`src/rtl/intra_pkg.sv`:
```
// intra_pkg: shared constants, descriptor layout and TB cycle-count helper for the intra TB sequencer
package intra_pkg;
  localparam int INTRA_LOG2_MIN = 2;
  localparam int INTRA_LOG2_MAX = 5;
  localparam int DESC_W = 12;
  typedef enum logic [1:0] {
    INTRA_CIDX_Y  = 2'd0,
    INTRA_CIDX_CB = 2'd1,
    INTRA_CIDX_CR = 2'd2
  } cidx_e;
  typedef struct packed {
    logic [2:0] log2size;
    logic       chroma;
    logic [5:0] mode;
    logic       in64;
    logic       q3;
  } desc_t;
  function automatic logic [6:0] tb_cycles(input logic [2:0] log2size, input int log2ppc);
    int sh;
    sh = 2 * int'(log2size) - log2ppc;
    return (sh <= 0) ? 7'd1 : 7'(1 << sh);
  endfunction
endpackage

```
`src/rtl/intra_desc_fifo.sv`:
```
// intra_desc_fifo: DEPTH-entry descriptor FIFO with registered storage and count-based full/empty
module intra_desc_fifo
  import intra_pkg::*;
#(
  parameter int DEPTH = 4
) (
  input  logic  clk,
  input  logic  arst_n,
  input  logic  clr,
  input  logic  push,
  input  logic  pop,
  input  desc_t din,
  output desc_t dout,
  output logic  full,
  output logic  empty
);
  localparam int AW = $clog2(DEPTH);
  desc_t          mem [DEPTH];
  logic [AW-1:0]  wr_ptr;
  logic [AW-1:0]  rd_ptr;
  logic [AW:0]    count;
  // pointers and occupancy; a simultaneous push and pop leaves count unchanged
  always_ff @(posedge clk or negedge arst_n) begin
    if (!arst_n) begin
      wr_ptr <= '0;
      rd_ptr <= '0;
      count  <= '0;
    end else if (clr) begin
      wr_ptr <= '0;
      rd_ptr <= '0;
      count  <= '0;
    end else begin
      if (push) wr_ptr <= wr_ptr + AW'(1);
      if (pop) rd_ptr <= rd_ptr + AW'(1);
      count <= count + (AW+1)'(push) - (AW+1)'(pop);
    end
  end
  // descriptor storage, written only on accepted pushes
  always_ff @(posedge clk) begin
    if (push) mem[wr_ptr] <= din;
  end
  assign dout  = mem[rd_ptr];
  assign full  = count == (AW+1)'(DEPTH);
  assign empty = count == '0;
endmodule

```
`config.mk`:
```
export PLATFORM = ihp-sg13g2
export DESIGN_NAME = intra_desc_fifo
export DESIGN_NICKNAME = d
export VERILOG_FILES = /design/src/rtl/intra_pkg.sv /design/src/rtl/intra_desc_fifo.sv
export SDC_FILE = /design/constraint.sdc
export NUM_CORES = 1
export LEC_CHECK = 0
export ABC_AREA = 1
export BUFFER_PORTS_ARGS = -buffer_cell sg13g2_buf_2
export CORE_MARGIN = 20
export CORE_UTILIZATION = 25
export CTS_CLUSTER_DIAMETER = 150
export DETAILED_ROUTE_END_ITERATION = 10
export SLEW_MARGIN = 20
export SYNTH_ARGS = -nofsm -noshare
export SYNTH_HDL_FRONTEND = slang
export SYNTH_SLANG_ARGS = --single-unit
```
`constraint.sdc`:
```
create_clock -name clk -period 0.85 [get_ports clk]
set_input_delay 0.085 -clock clk [delete_from_list [all_inputs] [get_ports clk]]
set_output_delay 0.085 -clock clk [all_outputs]
set_load 0.02 [all_outputs]
```
==> flow_summary_export.csv, run 1 <==
group,metric,value,unit
outcome,status,"finished with violations",
outcome,violations,"negative setup slack",
sta,slew_viol_final,0,
power,vdd_drop_max,8930,uV
sta,drv_fanout,0,
layout,fin_nets,400,
sta,layout_setup_ws,-0.141,ns
drt,postRouteWirelength,8450,um
clock_network,tritoncts,"built",
logic_synthesis,synthTopCellsByCount,"nand2_1 (64), dfrbpq_1 (55), o21ai_1 (38), a21oi_1 (31), inv_1 (18)",
worst_setup_path,worstPathArrival,0.91,ns
logic_synthesis,synth_seq_cells,55,
drt,first_pass_iters,4,
logic_synthesis,syn_avg_cell_area,16.7,um2
placed_design,io_buffers,30,
logic_synthesis,synth_most_common_cell,"nand2_1",
clock_network,path_clk_slew,0.05,ns
drt,dr.first_iter.drc_count,81,
logic_synthesis,syn_area,4720,um2
layout,final_util,31.9,%
worst_setup_path,critical_path_class,"reg2out",
logic_synthesis,synth_largest_area_cell,"dfrbpq_1",
floorplan,die_area,31500,um2
clock_network,clockBufferDepth,2,
grt,grt_max_degree,9,
worst_hold_path,holdCritPathClass,"in2reg",
sta,setup_viol,12,
clock_network,clock_latency,0.24,ns
layout,syn_to_final_growth,22.7,%
sta,fin_crit_sh,117,%
placed_design,hpwl,6460,um
placed_design,gp_congestion,0.478,
power,fin_total_pwr,6.55,mW
power,powerDensity,1130,nW/um2
layout,n_fill_cell,1224,
drt,drcViolationCount,0,
worst_setup_path,cp_max_fo,8,
sta,rsz0062_at_grt,"true",
drt,vias,2047,
sta,clock_skew,0.00489,ns
floorplan,boundaryPins,31,
floorplan,taps,0,
drt,wl_per_cell,22.1,um
clock_network,ctsHtreeMaxLevel,3,
layout,antenna_cells,0,
logic_synthesis,synthDistinctLibCells,23,
sta,fmax,1.01,GHz
clock_network,cts_buffers,9,
grt,grt_pass1_vias,2124,
sta,holdWs,0.0684,ns
sta,final-hold-violation-count,0,
layout,finish.instance_area,5800,um2
placed_design,placed_cell_area,5380,um2
grt,grt_first_pass_wirelength,13100,um
logic_synthesis,ys_seq_area_share,57.1,%
worst_setup_path,crit_path_start_kind,"flip-flop",
layout,drive_gt1_share,28.3,%
grt,grt_usage,3.74,%
floorplan,die_h,177,um
sta,setup_tns,-1.47,ns
drt,antenna_left,0,
power,power.leakage,797,nW
grt,grt.overflow.total,0,
logic_synthesis,yosys_warnings,1,
layout,multiInputGateArea,1760,um2
logic_synthesis,synthTopCellsByArea,"dfrbpq_1 (57%), nand2_1 (9.8%), o21ai_1 (7.3%)",
grt,antenna_found_initial,0,
logic_synthesis,synth_top_flop_cell,"dfrbpq_1",
floorplan,rows,35,
floorplan,coreArea,18200,um2
clock_network,root_buffer,"buf_4",
logic_synthesis,syn_inst,282,
job,cap_violations,0,
worst_setup_path,critPathCaptureType,"output port",
clock_network,cts.sinks,55,
sta,worst_pin_slew,0.179,ns
sta,slew-limit-headroom,92.8,%
worst_setup_path,critPathRequiredTime,0.76,ns
floorplan,start_util,26.0,%
logic_synthesis,yosys.area.top_type_share,57.1,%
sta,period_minus_slack,0.991,ns
drt,routed_via_density,5.36,
layout,ff_latch_area,2710,um2
floorplan,die_x,177,um
==> through the flow <==
| step | std cells | setup WS, ns |
|---|---|---|
| 6_report | 382 | -0.141 |
| 5_1_grt | 382 | -0.229 |
| 4_1_cts | 377 | -0.156 |
| 3_5_place_dp | 367 | 0.0263 |
| 3_3_place_gp | 367 | 0.0462 |
| 2_1_floorplan | 329 | 0.125 |
==> area by class of cell <==
class,count,area share [%]
Clock inverter,1,0.0939
Clock buffer,9,2.25
Timing Repair Buffer,60,12.4
Sequential cell,55,46.7
Tie cell,48,6.01
Multi-Input combinational cell,188,30.4
Inverter,21,2.19
==> layer usage <==
metal | vias to the layer above | global-route usage [%] | part of all wire [%] | wire [um]
Metal2 | 908 | 9.05 | 54 | 4600
Metal4 | 0 | 0 | 0.91 | 77
Metal1 | 1127 | - | - | -
Metal5 | - | 0 | 0 | 0
Metal3 | 12 | 6.23 | 45 | 3770
==> logic make-up after synthesis <==
kind of cell | after synthesis | synth area share (%)
flip-flops | 55 | 57.1
AND/OR/NAND/NOR | 97 | 16.7
buffers and inverters | 38 | 7.03
XOR/XNOR | 3 | 0.922
AO/OA/AOI/OAI | 88 | 18.2
other | 1 | 0.154
==> state kept, by name (all words and copies together), names as in the netlist <==
name	count
rd_ptr	2
wr_ptr	2
mem	48
count	3
==> critical path, cell delays in order, from the launching register on <==
cell	delay, ns
dfrbpq_2	0.24
buf_8	0.11
buf_8	0.07
a21oi_1	0.05
a22oi_1	0.07
buf_2	0.12
==> final timing paths <==
path                        endpoint  slack (ns)       from  depth (start not counted)
setup reg to reg           mem[3][1]        0.02  wr_ptr[0]                          6
max in group asynchronous   count[2]        0.73     arst_n                          1
hold / removal             rd_ptr[0]        0.07        pop                          2
setup / recovery            dout[11]       -0.14  rd_ptr[0]                          5
min in group asynchronous  rd_ptr[1]        0.10     arst_n                          1
hold reg to reg            mem[2][8]        0.29  mem[2][8]                          2
==> what timing repair did <==
| action | in CTS | in global routing |
|---|---|---|
| setup buffers | 0 | 4 |
| pin swaps | 4 | 9 |
| endpoints found under the setup margin | 12 | 49 |
| hold buffers | 0 | 1 |
| endpoints found under the hold margin | 0 | 1 |
| gates resized for setup | 26 | 26 |
==> layout by cell type (no fill, tap or decap), drive strengths merged <==
cell type,netlist,final
a21oi,38,38
a22oi,12,12
and3,2,2
buf,17,68
dfrbpq,55,55
dlygate4sd3,0,1
inv,21,22
nand2,68,68
nand3,3,3
nor2,15,15
nor2b,4,4
nor3,5,5
o21ai,38,38
tiehi,1,48
xnor2,2,2
xor2,1,1
==> power by group <==
group          internal, mW  switching [mW]  total [mW]
clock network         0.394           0.539       0.934
logic                 0.498           0.592        1.09
registers              4.29           0.236        4.53
Note: power is estimated with default switching activity, not from simulation.
==> inputs of run 2 (changes only) <==
--- a/config.mk
+++ b/config.mk
@@ -5,7 +5,7 @@
 export SDC_FILE = /design/constraint.sdc
 export NUM_CORES = 1
 export LEC_CHECK = 0
-export ABC_AREA = 1
+export ABC_AREA = 0
 export BUFFER_PORTS_ARGS = -buffer_cell sg13g2_buf_2
 export CORE_MARGIN = 20
 export CORE_UTILIZATION = 25
==> flow_summary_export.csv, run 2 <==
group,metric,value,unit
sta,drv_fanout,0,
power,fin_total_pwr,6.88,mW
drt,antenna_left,0,
sta,period_minus_slack,1.01,ns
logic_synthesis,synthMuxAreaShare,30.5,%
drt,vias,1351,
placed_design,dp.cells,241,
placed_design,pre_cts_ws,-0.00564,ns
logic_synthesis,synthDistinctLibCells,21,
drt,metal3WireLength,3360,um
worst_setup_path,worstReg2RegStart,"wr_ptr[0]",
sta,clock_skew,0.00360,ns
logic_synthesis,yosys.area.top_type_share,59.5,%
sta,final-hold-violation-count,0,
layout,top_register,"mem",
floorplan,start_util,26.2,%
logic_synthesis,synth-compound-area-share,0.240,%
logic_synthesis,synth_xor_area_share,1.92,%
layout,fin_nets,271,
clock_network,cts_buffers,9,
sta,fmax,0.993,GHz
drt,drcViolationCount,0,
layout,multiInputGateArea,1680,um2
clock_network,ctsHtreeMaxLevel,3,
sta,worst_pin_slew,0.160,ns
sta,setup_tns,-1.53,ns
layout,syn_to_final_growth,19.2,%
power,vdd_drop_max,6420,uV
layout,antenna_cells,0,
logic_synthesis,syn_avg_cell_area,28.7,um2
drt,wl_per_cell,27.6,um
sta,slew-limit-headroom,93.6,%
floorplan,boundaryPins,31,
grt,grt_max_degree,9,
grt,grt_usage,3.27,%
outcome,violations,"negative setup slack",
drt,dr.first_iter.drc_count,59,
outcome,status,"finished with violations",
floorplan,rows,34,
layout,drive_gt1_share,23.3,%
sta,fin_crit_sh,118,%
logic_synthesis,synth_seq_cells,55,
layout,layout_commonest_cell,"dfrbpq_1",
clock_network,root_buffer,"buf_4",
logic_synthesis,synth_most_common_cell,"dfrbpq_1",
drt,dr_wl_metal4,11,um
sta,slew_viol_final,0,
floorplan,die_area,30500,um2
clock_network,path_clk_slew,0.05,ns
worst_setup_path,crit_start,"rd_ptr[0]",
logic_synthesis,synth_comb_area_leader,"multiplexers",
power,powerDensity,1280,nW/um2
floorplan,die_x,175,um
layout,largestRegisters,"mem (48), count (3)",
layout,final_util,31.3,%
job,cap_violations,0,
logic_synthesis,synthSimpleGateAreaFrac,4.25,%
clock_network,cts-hold-fix-buffers,0,
power,power.leakage,774,nW
sta,rsz0062_at_grt,"true",
logic_synthesis,syn_inst,158,
grt,grt_pass1_vias,1562,
worst_setup_path,critical_path_class,"reg2out",
sta,setup_viol,12,
sta,layout_setup_ws,-0.157,ns
layout,fin_cells,253,
logic_synthesis,ys_seq_area_share,59.5,%
logic_synthesis,synth_top_flop_cell,"dfrbpq_1",
clock_network,clockBufferDepth,2,
clock_network,clock_latency,0.24,ns
grt,grt.overflow.total,0,
logic_synthesis,syn_area,4530,um2
clock_network,cts.sinks,55,
worst_setup_path,critPathCaptureType,"output port",
worst_setup_path,cp_max_fo,8,
worst_hold_path,hold_start,"din[1]",
drt,routed_via_density,5.34,
drt,wl_metal2,3620,um
drt,postRouteWirelength,6990,um
grt,antenna_found_initial,0,
worst_setup_path,worstPathArrival,0.92,ns
layout,ff_latch_area,2700,um2
worst_setup_path,critPathRequiredTime,0.76,ns
placed_design,hpwl,5390,um
placed_design,gp_congestion,0.484,
layout,n_fill_cell,1110,
grt,grt_first_pass_wirelength,10600,um
drt,first_pass_iters,4,
layout,most-common-layout-cells,"dfrbpq_1 (52), mux2_1 (51), tiehi (48)",
worst_setup_path,crit_path_start_kind,"flip-flop",
logic_synthesis,synthTopCellsByArea,"dfrbpq_1 (60%), mux2_1 (20%), mux4_1 (10%)",
logic_synthesis,synth_largest_area_cell,"dfrbpq_1",
floorplan,taps,0,
floorplan,coreArea,17300,um2
logic_synthesis,synthTopCellsByCount,"dfrbpq_1 (55), mux2_1 (51), mux4_1 (12), nor2_1 (9)",
worst_hold_path,holdCritPathClass,"in2reg",
clock_network,tritoncts,"built",
placed_design,io_buffers,30,
logic_synthesis,yosys_warnings,1,
floorplan,die_h,175,um
layout,largest_reg_flops,48,
[run 2: cell count changes in the layout (fill, tap and decap cells not counted), moves of 5 or more]
cell,change
buf_8,-5
nand2_2,-8
a21oi_1,-23
a22oi_1,-11
nor2_2,-9
nand2_1,-58
mux2_1,+51
a21oi_2,-15
mux4_1,+12
o21ai_1,-38
inv_1,-15
[run 2: routing by layer]
metal	up-vias	global-route usage, %	part of all wire (%)
Metal1	769	-	-
Metal2	580	7.27	52
Metal3	2	5.93	48
Metal4	0	0	0.16
Metal5	-	0	0
[run 2: cell type report]
type / count / share of cell area, %
clock buffer: 9 / 2.42
multi-input combinational: 92 / 31.1
clock inverter: 1 / 0.101
sequential: 55 / 50.0
timing repair buffer: 47 / 9.78
inverter: 1 / 0.101
tie: 48 / 6.45
[run 2: final timing paths]
kind | endpoint | slack (ns) | cells past startpoint
min in group asynchronous | count[1] | 0.09 | 1
max in group asynchronous | rd_ptr[1] | 0.74 | 1
worst max register to register | mem[1][1] | 0.03 | 4
worst min register to register | mem[3][6] | 0.32 | 1
worst max-delay path | dout[7] | -0.16 | 3
worst min-delay path | mem[3][1] | 0.06 | 2
[run 2: repair_timing]
action,4_1_cts,5_1_grt
setup buffers,0,2
pin swaps,0,1
gates cloned,0,0
gates resized for setup,6,9
setup endpoints to repair,25,42
[run 2: where the power goes]
group | switching [mW] | internal [mW]
clock | 0.523 | 0.394
sequential | 0.262 | 4.50
combinational | 0.446 | 0.763
[run 2: metrics by stage]
step	cell area (um2)	hold slack, ns
global route	5400	0.0327
global placement	5180	0.307
detailed placement	5180	0.306
CTS	5330	0.0474
finish	5400	0.0597
floorplan	4870	0.182
[run 2: cell families after synthesis]
kind of cell | Yosys count
multiplexers | 63
flip-flops | 55
AND/OR/NAND/NOR | 22
buffers and inverters | 10
XOR/XNOR | 6
AO/OA/AOI/OAI | 1
other | 1
[run 2: worst max-delay path, stage by stage, from the launching register on]
cell	delay [ns]
dfrbpq_2	0.21
buf_8	0.11
mux4_1	0.25
buf_2	0.11
==> inputs of run 3 (changes only) <==
--- a/config.mk
+++ b/config.mk
@@ -9,8 +9,9 @@
 export BUFFER_PORTS_ARGS = -buffer_cell sg13g2_buf_2
 export CORE_MARGIN = 20
 export CORE_UTILIZATION = 25
-export CTS_CLUSTER_DIAMETER = 150
+export CTS_CLUSTER_DIAMETER = 80
 export DETAILED_ROUTE_END_ITERATION = 10
+export SKIP_CTS_REPAIR_TIMING = 1
 export SLEW_MARGIN = 20
 export SYNTH_ARGS = -nofsm -noshare
 export SYNTH_HDL_FRONTEND = slang
==> flow_summary_export.csv, run 3 (synthesis gave the netlist of run 2 again) <==
group,metric,value,unit
sta,fmax,1.00,GHz
job,cap_violations,0,
sta,final-hold-violation-count,0,
power,p_sw_share,17.9,%
floorplan,start_util,26.2,%
grt,grt_usage,3.25,%
grt,grt_pass1_vias,1550,
floorplan,boundaryPins,31,
clock_network,ctsHtreeMaxLevel,3,
placed_design,io_buffers,30,
clock_network,clockBufferDepth,2,
power,clkPwrFrac,13.4,%
drt,first_pass_iters,4,
layout,fin_cells,253,
placed_design,dp.cells,241,
power,pwr-share-seq,69.1,%
placed_design,hpwl,5390,um
clock_network,tritoncts,"built",
worst_setup_path,reg2reg_depth,4,
clock_network,path_clk_slew,0.05,ns
power,p_sw,1.24,mW
clock_network,clock_latency,0.24,ns
sta,drv_fanout,0,
outcome,violations,"negative setup slack",
floorplan,taps,0,
drt,antenna_left,0,
drt,metal3WireLength,3360,um
worst_setup_path,cp_cell_sequence,"buf_8 > mux4_1 > buf_2",
layout,layout_commonest_cell,"dfrbpq_1",
placed_design,placed_cell_area,5180,um2
power,vdd_drop_max,6410,uV
worst_setup_path,critical_path_class,"reg2out",
layout,final_util,31.3,%
grt,grt_first_pass_wirelength,10600,um
sta,setup_viol,12,
grt,grt.overflow.total,0,
sta,slew-limit-headroom,93.4,%
clock_network,root_buffer,"buf_4",
layout,most-common-layout-cells,"dfrbpq_1 (52), mux2_1 (51), tiehi (48)",
floorplan,coreArea,17300,um2
worst_setup_path,slowest_stage,"mux4_1",
power,combPwrFrac,17.6,%
floorplan,die_x,175,um
layout,drive_gt1_share,23.3,%
power,internal-power,5.66,mW
placed_design,pre_cts_ws,-0.00564,ns
worst_setup_path,crit_path_start_kind,"flip-flop",
drt,routed_via_density,5.33,
sta,worst_pin_slew,0.165,ns
floorplan,die_area,30500,um2
drt,drcViolationCount,0,
worst_setup_path,worstPathArrival,0.91,ns
worst_setup_path,cp.buffers_inverters,2,
clock_network,cts_buffers,9,
floorplan,rows,34,
layout,largestRegisters,"mem (48), count (3)",
worst_setup_path,crit_cells,3,
sta,rsz0062_at_grt,"true",
sta,period_minus_slack,0.999,ns
drt,wl_metal2,3620,um
sta,fin_crit_sh,117,%
drt,wl_per_cell,27.6,um
power,fin_total_pwr,6.89,mW
sta,slew_viol_final,0,
layout,largest_reg_flops,48,
placed_design,gp_congestion,0.484,
drt,dr_wl_metal4,11,um
worst_setup_path,critPathCaptureType,"output port",
clock_network,cts.sinks,55,
layout,fin_nets,271,
power,powerDensity,1270,nW/um2
drt,dr.first_iter.drc_count,55,
worst_setup_path,cp_top_family,"multiplexers",
outcome,status,"finished with violations",
grt,grt_max_degree,9,
drt,postRouteWirelength,6990,um
worst_setup_path,cpPeakStageDelay,0.25,ns
power,power.leakage,774,nW
layout,antenna_cells,0,
worst_setup_path,critPathRequiredTime,0.76,ns
layout,syn_to_final_growth,19.4,%
layout,finish.instance_area,5410,um2
layout,top_register,"mem",
grt,antenna_found_initial,0,
worst_setup_path,cp_max_fo,8,
sta,clock_skew,0.00256,ns
sta,layout_setup_ws,-0.149,ns
worst_hold_path,holdCritPathClass,"in2reg",
floorplan,die_h,175,um
worst_hold_path,hold_depth,2,
drt,vias,1348,
==> run 3: per-stage QoR <==
stage	TNS, ns	hold WS (ns)
after global placement	0	0.307
after CTS	-2.41	0.0474
after global routing	-2.52	0.0327
final	-1.52	0.0607
after detailed placement	-0.00564	0.306
after floorplan	0	0.182
==> run 3: per-layer routing <==
layer	share of wire (%)	GRT usage, %
Metal2	52	7.21
Metal3	48	5.91
Metal5	0	0
Metal4	0.16	0
==> run 3: path summary, 6_finish.rpt <==
check / startpoint / end / slack, ns
min in group asynchronous: arst_n / rd_ptr[0] / 0.09
worst min register to register: mem[3][6] / mem[3][6] / 0.32
worst max register to register: wr_ptr[0] / mem[1][1] / 0.03
worst min-delay path: din[1] / mem[3][1] / 0.06
worst max-delay path: rd_ptr[0] / dout[7] / -0.15
max in group asynchronous: arst_n / count[0] / 0.74
==> run 3: final cells by class <==
cell class              instances  area, um2
fillers                      1108      11900
flip-flops and latches         55       2700
multi-input cells              92       1680
repair buffers                 47        537
tie cells                      48        348
clock buffers                   9        131
clock inverters                 1       5.44
inverters                       1       5.44
==> run 3: power groups by stage <==
stage               clock network [mW]  logic (mW)  registers [mW]
finish                           0.920        1.21            4.76
global route                      1.04        1.31            4.82
CTS                              0.959        1.20            4.77
detailed placement                   0        1.19            4.82
global placement                     0        1.18            4.80
floorplan                            0       0.906            4.70
